<file path="config.mk">
export PLATFORM = ihp-sg13g2
export DESIGN_NAME = player_physics
export DESIGN_NICKNAME = d
export VERILOG_FILES = /design/src/rtl/player_physics.sv
export SDC_FILE = /design/constraint.sdc
export NUM_CORES = 1
export LEC_CHECK = 0
export ABC_AREA = 1
export BUFFER_PORTS_ARGS = -buffer_cell sg13g2_buf_2
export CAP_MARGIN = 0
export CORE_UTILIZATION = 30
export CTS_CLUSTER_SIZE = 7
export DETAILED_ROUTE_END_ITERATION = 8
export MAX_ROUTING_LAYER = Metal4
export PLACE_DENSITY_LB_ADDON = 0.3
export SYNTH_ARGS = -nofsm -noshare
export SYNTH_HDL_FRONTEND = slang
export SYNTH_SLANG_ARGS = --single-unit
</file>
<file path="constraint.sdc">
create_clock -name clk -period 2.2 [get_ports clk]
set_input_delay 0.22 -clock clk [delete_from_list [all_inputs] [get_ports clk]]
set_output_delay 0.22 -clock clk [all_outputs]
set_load 0.01 [all_outputs]
</file>
<file path="src/rtl/player_physics.sv">
// Player movement: horizontal walk, jump arc under gravity, timed smash and landing recovery.
// All motion advances once per video frame on frame_tick.
module player_physics #(
   parameter int START_X      = 230,
   parameter int X_MIN        = 170,
   parameter int X_MAX        = 310,
   parameter int GROUND_Y     = 220,
   parameter int MOVE_SPEED   = 2,
   parameter int JUMP_V0      = 12,
   parameter int GRAVITY      = 1,
   parameter int SMASH_FRAMES = 8,
   parameter int LAND_FRAMES  = 4
) (
   input  logic       clk,
   input  logic       rst_n,
   input  logic       frame_tick,
   input  logic       move_left,
   input  logic       move_right,
   input  logic       jump,
   input  logic       smash,
   output logic [9:0] pos_x,
   output logic [9:0] pos_y,
   output logic [1:0] state,
   output logic       smash_active,
   output logic       jump_start
);

   typedef enum logic [1:0] {
      GROUND = 2'd0,
      AIR    = 2'd1,
      SMASH  = 2'd2,
      LAND   = 2'd3
   } state_t;

   localparam logic [10:0] XMIN = 11'(X_MIN);
   localparam logic [10:0] XMAX = 11'(X_MAX);
   localparam logic [10:0] MV   = 11'(MOVE_SPEED);
   localparam logic [10:0] GY   = 11'(GROUND_Y);
   localparam logic [9:0]  SX   = 10'(START_X);
   localparam logic [9:0]  GY10 = 10'(GROUND_Y);
   localparam logic [5:0]  JV   = 6'(-JUMP_V0);
   localparam logic [6:0]  GR   = 7'(GRAVITY);
   localparam logic [7:0]  SLST = 8'(SMASH_FRAMES - 1);
   localparam logic [7:0]  LLST = 8'(LAND_FRAMES - 1);

   state_t             st;
   logic signed [5:0]  vy;
   logic [7:0]         cnt;

   logic [10:0]        px;
   logic [10:0]        xl;
   logic [10:0]        xr;
   logic [10:0]        nx;
   logic [10:0]        ny;
   logic signed [6:0]  vs;
   logic signed [5:0]  vy_n;
   logic               land;
   logic [9:0]         air_y;

   // Horizontal step, clamped to the court half without wrap-around.
   always_comb begin
      px = {1'b0, pos_x};
      xl = px - MV;
      xr = px + MV;
      nx = px;
      if (move_left && !move_right)
         nx = (px < XMIN + MV) ? XMIN : xl;
      else if (move_right && !move_left)
         nx = (xr > XMAX) ? XMAX : xr;
   end

   // Vertical step: 11-bit signed y, saturating 6-bit velocity.
   always_comb begin
      ny = {1'b0, pos_y} + {{5{vy[5]}}, vy};
      vs = {vy[5], vy} + GR;
      vy_n = vs[5:0];
      if (vs > 7'sd15)
         vy_n = 6'sd15;
      else if (vs < -7'sd16)
         vy_n = -6'sd16;
      land = !ny[10] && (ny >= GY);
      air_y = ny[9:0];
      if (land)
         air_y = GY10;
      else if (ny[10])
         air_y = 10'd0;
   end

   assign state = st;

   always_ff @(posedge clk or negedge rst_n) begin
      if (!rst_n) begin
         st           <= GROUND;
         pos_x        <= SX;
         pos_y        <= GY10;
         vy           <= 6'sd0;
         cnt          <= 8'd0;
         smash_active <= 1'b0;
         jump_start   <= 1'b0;
      end else begin
         jump_start <= 1'b0;
         if (frame_tick) begin
            unique case (st)
               GROUND: begin
                  pos_x <= nx[9:0];
                  if (jump) begin
                     vy         <= JV;
                     st         <= AIR;
                     jump_start <= 1'b1;
                  end
               end
               AIR: begin
                  pos_x <= nx[9:0];
                  pos_y <= air_y;
                  vy    <= vy_n;
                  if (land) begin
                     vy  <= 6'sd0;
                     cnt <= 8'd0;
                     st  <= LAND;
                  end else if (smash) begin
                     cnt          <= 8'd0;
                     st           <= SMASH;
                     smash_active <= 1'b1;
                  end
               end
               SMASH: begin
                  pos_y <= air_y;
                  vy    <= vy_n;
                  if (land) begin
                     vy           <= 6'sd0;
                     cnt          <= 8'd0;
                     st           <= LAND;
                     smash_active <= 1'b0;
                  end else if (cnt == SLST) begin
                     st           <= AIR;
                     smash_active <= 1'b0;
                  end else begin
                     cnt <= cnt + 8'd1;
                  end
               end
               LAND: begin
                  pos_x <= nx[9:0];
                  if (cnt == LLST) begin
                     cnt <= 8'd0;
                     st  <= GROUND;
                  end else begin
                     cnt <= cnt + 8'd1;
                  end
               end
               default: st <= GROUND;
            endcase
         end
      end
   end

endmodule

</file>
==> impl_metrics.ini, run 1 <==
[logic_synthesis]
synth_top_cell_area_share = 0.3892
ys_types = 27
yosys_warnings = 1
synth_compound_area_frac = 0.1212
synthMuxAreaShare = 0
synth_xor_area_frac = 0.07122
synth_comb_area_leader = simple AND/OR/NAND/NOR gates
synthSimpleGateAreaFrac = 0.3353
synth_cells = 345
synth_area_leaders = dfrbpq_1 (39%), nand2_1 (14%), nor2_1 (8.0%)
ys_seq_elements = 34
syn_area_mm2 = 0.004280
synth_top_area_cell = dfrbpq_1
ys_seq_area_frac = 0.3892
syn_avg_cell_area_um2 = 12.41

[die]
core_mm2 = 0.01395
boundaryPins = 31
start_util = 0.3068
fp.dieH_um = 154.4
die_area_mm2 = 0.02385
fp.dieW_um = 154.4
n_tap_cell = 0
num_rows = 31

[finish]
layout-drive-gt1-share = 0.1392
area_growth_pct = 10.30
post-route-util = 0.3385
antenna_cells = 0
final_cell_mix = nand2_1 (81), inv_1 (56), nor2_1 (47)
final_common_cell = nand2_1
finalNetCount = 398

[detailed_routing]
routedWlPerCell_um = 20.01
remaining_drc_errors = 0
drt_iter0_drc = 126
first_pass_iters = 4
detail-route-antenna-nets = 0
wl_um = 7903
vias_per_cell = 5.580
num_vias = 2204

[worst_setup_path]
r2r_slack_ps = 320
start_kind = flop
crit_fanout = 7
required_ps = 2310
end_kind = flop
path_class = flop to flop
cp.arrival_ps = 1990

[global_route]
grt_pass1_wl_um = 13180
grt_pass1_vias = 2288
antenna_found_initial = 0
grt_util_metal3 = 0.07892
gr-usage-metal2 = 0.1145
grt_overflow = 0
grt_start_max_net_pins = 9
grt_most_used_layer = Metal2
metal4_usage = 0
grt_use_total = 0.06582

[sta]
skew_ps = 5.852
finalSetupViolCount = 0
tightest_slew_ps = 315.7
finalHoldViolCount = 0
fin_crit_sh = 0.8558
rsz0062_at_grt = false
holdWs_ps = 186.1
max_freq_ghz = 0.5312
setup_tns_ps = 0
drv_fanout = 0
final-max-slew-violation-count = 0
fin_crit_ps = 1883
maxSlewHeadroom = 0.8741

[cts]
cts_num_sinks = 34
cts_buffers = 9
cts_resized = 0
clk_pin_slew_ps = 40
cts-htree-levels = 3
clockBufferDepth = 2
cts_setup_buffers = 0
hold_buffers = 0
tritoncts = done
cts_root_buf = buf_4
clkLatencyLatePin_ps = 220

[power]
pwr-share-seq = 0.425
p_leak_nw = 590.7
clockPowerShare = 0.106
swShare = 0.3886
pwr-share-comb = 0.469
irDropWorstVdd_mv = 11.70
power-per-cell-area_mw_per_mm2 = 638.1
power.switching_w = 0.001171
p_int_w = 0.001841

[min_path]
hp-class = input pin to flop

[placement]
port_buffers = 27
dp_hpwl_um = 6232
gp_congestion = 0.5982

[flow_run]
drv_cap = 0

[run_status]
outcome = completed
## layer usage
layer	part of all wire	wire length [um]
Metal2	0.52	4110
Metal3	0.46	3635
Metal4	0.020	156
Metal5	0	0
## flip-flops by register name, summed over array words and instances (netlist names)
name and flops:
pos_x 9, cnt 8, pos_y 8, vy 5, state 2, jump_start 1, smash_active 1
## through the flow
stage          instance area (um^2)  power (W)  std cells  setup WS, ps
2_1_floorplan                  4295   0.002348        347         570.5
3_3_place_gp                   4558   0.002700        380         364.6
3_5_place_dp                   4558   0.002708        380         319.5
4_1_cts                        4721   0.003037        395         306.2
5_1_grt                        4721   0.003280        395         93.31
6_report                       4721   0.003013        395         317.3
## path summary, 6_finish.rpt
path	endpoint	cells after the start	start
worst max-delay path	cnt[5]$_DFFE_PN0P_	20	vy[0]$_DFFE_PN0P_
worst min-delay path	jump_start$_DFF_PN0_	2	jump
worst max register to register	cnt[5]$_DFFE_PN0P_	20	vy[0]$_DFFE_PN0P_
max in group asynchronous	pos_y[0]$_DFFE_PN0P_	3	rst_n
min in group asynchronous	smash_active$_DFFE_PN0P_	1	rst_n
worst min register to register	cnt[4]$_DFFE_PN0P_	2	cnt[4]$_DFFE_PN0P_
## kinds of logic (layout without fill, tap and decap cells)
logic type      count (synthesis)  after routing
other cells                     1              3
flops                          34             34
simple gates                  178            178
xor+xnor                       21             21
buf+inv                        57            105
compound gates                 54             54
## area by class of cell
| cell class | count | area [um^2] |
|---|---|---|
| inverters | 50 | 272.2 |
| repair buffers | 40 | 339.3 |
| tie cells | 3 | 21.77 |
| fillers | 937 | 9228 |
| flip-flops and latches | 34 | 1666 |
| clock buffers | 9 | 130.6 |
| multi-input cells | 253 | 2259 |
| clock inverters | 6 | 32.66 |
## Yosys cell counts
cell,instances
nand2_1,81
inv_1,50
nor2_1,47
dfrbpq_1,34
o21ai_1,29
xnor2_1,16
a21oi_1,15
nand2_2,12
nand3_1,12
a22oi_1,6
nor2_2,6
nand2b_1,5
xor2_1,5
buf_1,4
nor2b_1,4
nor3_1,4
nand3b_1,3
a21o_1,2
nor4_1,2
a21oi_2,1
a221oi_1,1
and3_1,1
buf_2,1
buf_4,1
buf_8,1
nand4_1,1
tielo,1
## critical path: stages (launching register included)
cell and delay, ps:
dfrbpq_1 220, nand2_2 80, o21ai_1 150, nand2_1 90, nand2_2 50, nand2_2 60, nand2_2 50, nand2_1 60
nand2_1 50, nand2_2 50, xnor2_1 130, nor2_2 70, nand2_2 60, nand2_2 60, nand2_2 100, nand2_1 70
nand2_2 60, nor2_2 110, buf_1 150, nand2_1 70, nand2_1 40
## power by group through the flow
stage | Combinational (W) | Sequential (W) | Clock, W
floorplan | 0.00108 | 0.00127 | 0
global placement | 0.00141 | 0.00129 | 0
detailed placement | 0.00142 | 0.00129 | 0
CTS | 0.00143 | 0.00128 | 0.000328
global route | 0.00162 | 0.00131 | 0.000356
finish | 0.00141 | 0.00128 | 0.000320
No activity file was read; power rests on OpenSTA's default activity.
==> run 2, diff against run 1 <==
Settings changed: REMOVE_ABC_BUFFERS set to 1, SLEW_MARGIN set to 40.
==> run 2 against run 1 <==
Net effect: global-route usage is 0.17 points lower; first-iteration DRC count shrank 30%; sequential power barely moved; total power shrank 0.46%; routed wire length is 0.57% lower; sequential cell count stayed put; via count fell by 1.9%; critical path type unchanged; critical endpoint is now cnt[7]$_DFFE_PN0P_.
==> impl_metrics.ini, run 2 (synthesis results as in run 1) <==
[die]
core_mm2 = 0.01395
n_tap_cell = 0
num_rows = 31
fp.dieH_um = 154.4
die_area_mm2 = 0.02385
start_util = 0.3068
boundaryPins = 31
fp.dieW_um = 154.4

[detailed_routing]
routedWlPerCell_um = 19.94
wl_um = 7858
drt_iter0_drc = 88
first_pass_iters = 4
vias_per_cell = 5.487
detail-route-antenna-nets = 0
num_vias = 2162
remaining_drc_errors = 0

[worst_setup_path]
start_kind = flop
r2r_slack_ps = 280
r2r-end = cnt[7]$_DFFE_PN0P_
cp.arrival_ps = 2030
crit_fanout = 8
required_ps = 2310
reg2reg_from = vy[0]$_DFFE_PN0P_
reg2reg_depth = 19
end_kind = flop
path_class = flop to flop

[global_route]
grt_util_metal3 = 0.07055
gr-usage-metal2 = 0.1199
antenna_found_initial = 0
grt_most_used_layer = Metal2
grt_overflow = 0
grt_pass1_wl_um = 12700
grt_pass1_vias = 2185
grt_use_total = 0.06413
metal4_usage = 0
grt_start_max_net_pins = 9

[finish]
area_growth_pct = 10.13
largest_reg_flops = 9
finalNetCount = 397
post-route-util = 0.3379
final_common_cell = nand2_1
top_regs = pos_x: 9 flops, cnt: 8 flops, pos_y: 8 flops
largest-register = pos_x
final_cell_mix = nand2_1 (81), inv_1 (56), nor2_1 (47)
layout-drive-gt1-share = 0.1396
antenna_cells = 0

[power]
power-per-cell-area_mw_per_mm2 = 636.2
irDropWorstVdd_mv = 9.129
p_leak_nw = 587.1

[sta]
finalHoldViolCount = 0
rsz0062_at_grt = false
fin_crit_sh = 0.8734
maxSlewHeadroom = 0.8776
tightest_slew_ps = 306.9
fin_crit_ps = 1921
max_freq_ghz = 0.5205
setup_tns_ps = 0
final-max-slew-violation-count = 0
finalSetupViolCount = 0
skew_ps = 5.227
drv_fanout = 0

[cts]
clockBufferDepth = 2
tritoncts = done
hold_buffers = 0
clk_pin_slew_ps = 40
cts_setup_buffers = 0
cts-htree-levels = 3
cts_resized = 0
cts_root_buf = buf_4
cts_num_sinks = 34
clkLatencyLatePin_ps = 230
cts_buffers = 9

[min_path]
hp-class = input pin to async pin

[flow_run]
drv_cap = 0

[run_status]
outcome = completed

[placement]
gp_congestion = 0.5471
dp_hpwl_um = 6155
port_buffers = 27
run 2: changes by cell type in the layout (fill, tap and decap cells not counted), sizes merged:
| cell | delta |
|---|---|
| buf | -1 |
run 2: worst max path at each step:
stage                    startpoint                   end  slack [ps]  cells past startpoint
6_report          vy[0]$_DFFE_PN0P_    cnt[7]$_DFFE_PN0P_         280                     19
5_1_grt        pos_y[0]$_DFFE_PN0P_    cnt[7]$_DFFE_PN0P_          40                     17
4_1_cts        pos_y[0]$_DFFE_PN0P_    cnt[7]$_DFFE_PN0P_         270                     20
3_5_place_dp   pos_y[0]$_DFFE_PN0P_    cnt[7]$_DFFE_PN0P_         290                     20
3_3_place_gp   pos_y[0]$_DFFE_PN0P_  state[1]$_DFFE_PN0P_         370                     20
2_1_floorplan  pos_y[0]$_DFFE_PN0P_    cnt[0]$_DFFE_PN0P_         510                     18
run 2: final cells by class:
cell class / instances / area, um^2
Multi-Input combinational cell: 253 / 2259
Clock buffer: 9 / 130.6
Tie cell: 3 / 21.77
Sequential cell: 34 / 1666
Inverter: 50 / 272.2
Fill cell: 971 / 9235
Timing Repair Buffer: 39 / 332.0
Clock inverter: 6 / 32.66
run 2: stage by stage:
step / hold slack, ps / cells / power, W / cell area (um^2) / worst slack (ps)
floorplan: 265.5 / 340 / 0.002283 / 4218 / 507.6
global placement: 275.4 / 379 / 0.002681 / 4551 / 368.7
detailed placement: 283.6 / 379 / 0.002695 / 4551 / 285.8
CTS: 179.8 / 394 / 0.003027 / 4714 / 266.0
global route: 170.8 / 394 / 0.003257 / 4714 / 39.05
finish: 196.2 / 394 / 0.002999 / 4714 / 278.6
run 2: layer usage:
layer   wire (um)  up-vias
Metal1          -     1203
Metal2       4447      936
Metal3       3326       23
Metal4         84        0
Metal5          0        -
run 2: worst max-delay path: stages (launching register included):
cell      delay, ps
dfrbpq_1        220
nand2_2          80
o21ai_1         150
nand2_1         100
nand2_2          50
nand2_2          50
nand3_1          70
nand4_1         150
nand2_2          80
nand2_2          50
nand2_1          50
nand2_2          50
nand2_2          60
nand2_2         120
nand3_1          90
nand2_2          60
nor2_2           60
buf_1           180
nand2_1          90
nand2_1          50
run 2: power by group:
part	internal, W	switching (W)
registers	0.00114	0.000134
logic	0.000533	0.000868
clock network	0.000158	0.000161
==> run 3, diff against run 2 <==
Settings changed: PLACE_DENSITY set to 0.58, PLACE_DENSITY_LB_ADDON 0.3 to unset.
==> run 3 against run 2 <==
Net effect: first-iteration DRC count rose by 15%; total power barely moved; combinational power barely moved; non-clock buffer count did not move; sequential power barely moved; sequential cell count did not move; fmax rose by 1.9%; critical path depth rose by 1.
==> impl_metrics.ini, run 3 (synthesis results as in run 1) <==
[min_path]
hp-class = input pin to flop

[die]
fp.dieH_um = 154.4
n_tap_cell = 0
fp.dieW_um = 154.4
boundaryPins = 31
die_area_mm2 = 0.02385
num_rows = 31
core_mm2 = 0.01395
start_util = 0.3068

[cts]
cts_resized = 0
tritoncts = done
clk_pin_slew_ps = 50
cts_num_sinks = 34
cts_setup_buffers = 0
clockBufferDepth = 2
cts_buffers = 9
cts-htree-levels = 3
clkLatencyLatePin_ps = 240
hold_buffers = 0
cts_root_buf = buf_4

[sta]
skew_ps = 9.767
finalHoldViolCount = 0
tightest_slew_ps = 300.9
final-max-slew-violation-count = 0
max_freq_ghz = 0.5303
setup_tns_ps = 0
drv_fanout = 0
holdWs_ps = 163.8
fin_crit_sh = 0.8572
finalSetupViolCount = 0
fin_crit_ps = 1886
maxSlewHeadroom = 0.8800
rsz0062_at_grt = false

[detailed_routing]
metal3WireLength_um = 3558
vias_per_cell = 5.520
wl_um = 7804
metal4_length_um = 106
routedWlPerCell_um = 19.81
num_vias = 2175
drt_iter0_drc = 101
remaining_drc_errors = 0
detail-route-antenna-nets = 0
wl_metal2_um = 4140
first_pass_iters = 4

[finish]
largest_reg_flops = 9
top_regs = pos_x: 9 flops, cnt: 8 flops, pos_y: 8 flops
finalNetCount = 397
layout.cells.non_filler = 394
final_cell_mix = nand2_1 (81), inv_1 (56), nor2_1 (47)
layout-drive-gt1-share = 0.1396
fill_cells = 976
final_common_cell = nand2_1
antenna_cells = 0
area_growth_pct = 10.13
largest-register = pos_x
post-route-cell-area_mm2 = 0.004714

[worst_setup_path]
end_kind = flop
r2r_slack_ps = 310
slowest_delay_ps = 220
cp.arrival_ps = 2000
cpMostUsedCell = nand2_2
cp_slowest_cell = dfrbpq_1
start_kind = flop
path_cells = nand2_2, o21ai_1, nand2_1, nand2_2, nand2_2, nand2_2, nand2_1, nand2_1, nand2_2, xnor2_1, nor2_2, nand2_2, nand2_2, nand2_2, nand3_1, nand2_2, nor2_2, buf_1, nand2_1, nand2_1
required_ps = 2310
path_class = flop to flop
crit_fanout = 8

[power]
p_int_w = 0.001834
pwr-share-comb = 0.467
p_leak_nw = 584.7
swShare = 0.3882
irDropWorstVdd_mv = 7.992
clockPowerShare = 0.107
power_w = 0.002999
power.switching_w = 0.001164
power-per-cell-area_mw_per_mm2 = 636.3
pwr-share-seq = 0.426

[placement]
dp_cells = 379
placed_cell_area_mm2 = 0.004551
port_buffers = 27
gp_congestion = 0.5462
dp_hpwl_um = 6087

[global_route]
grt_overflow = 0
grt_pass1_vias = 2261
grt_start_max_net_pins = 9
grt_pass1_wl_um = 12970
antenna_found_initial = 0
grt_use_total = 0.06657

[flow_run]
drv_cap = 0

[run_status]
outcome = completed
run 3: cell counts in the layout (fill, tap and decap cells not counted):
No cell type changed its count.
run 3: routing by layer:
layer   up-vias  part of all wire  global-route usage
Metal5        -                 0                   -
Metal4        0             0.014                   0
Metal3       23              0.46             0.07760
Metal2      954              0.53              0.1187
Metal1     1198                 -                   -
run 3: final cells by class:
class / count / area [um^2] / area share
Inverter: 50 / 272.2 / 0.05774
Timing Repair Buffer: 39 / 332.0 / 0.07044
Tie cell: 3 / 21.77 / 0.004619
Clock buffer: 9 / 130.6 / 0.02771
Clock inverter: 6 / 32.66 / 0.006928
Sequential cell: 34 / 1666 / 0.3533
Multi-Input combinational cell: 253 / 2259 / 0.4792
run 3: power groups by stage:
stage / Combinational (W) / Clock (W) / Sequential (W)
final: 0.00140 / 0.000322 / 0.00128
after global routing: 0.00159 / 0.000364 / 0.00130
after CTS: 0.00141 / 0.000335 / 0.00128
after detailed placement: 0.00140 / 0 / 0.00129
after global placement: 0.00140 / 0 / 0.00129
after floorplan: 0.00101 / 0 / 0.00128
run 3: through the flow:
stage	worst slack, ps	util
after floorplan	507.6	-
after global placement	375.0	0.3262
after detailed placement	321.9	0.3262
after CTS	311.3	0.3379
after global routing	56.73	0.3379
final	314.2	0.3379
run 3: critical path, delay by kind of cell, from the launching register on:
family                 cells  cell delay (ps)
AO/OA/AOI/OAI              1              140
XOR/XNOR                   1              120
buffers and inverters      1              170
flip-flops                 1              220
AND/OR/NAND/NOR           17             1140
run 3: worst paths after layout:
| path | from | endpoint | cells after the start |
|---|---|---|---|
| hold / removal | jump | jump_start$_DFF_PN0_ | 2 |
| max in group asynchronous | rst_n | pos_x[8]$_DFFE_PN0P_ | 3 |
| min in group asynchronous | rst_n | pos_y[4]$_DFFE_PN1P_ | 1 |
| hold reg to reg | smash_active$_DFFE_PN0P_ | smash_active$_DFFE_PN0P_ | 2 |
| setup / recovery | vy[0]$_DFFE_PN0P_ | cnt[6]$_DFFE_PN0P_ | 20 |
| setup reg to reg | vy[0]$_DFFE_PN0P_ | cnt[6]$_DFFE_PN0P_ | 20 |
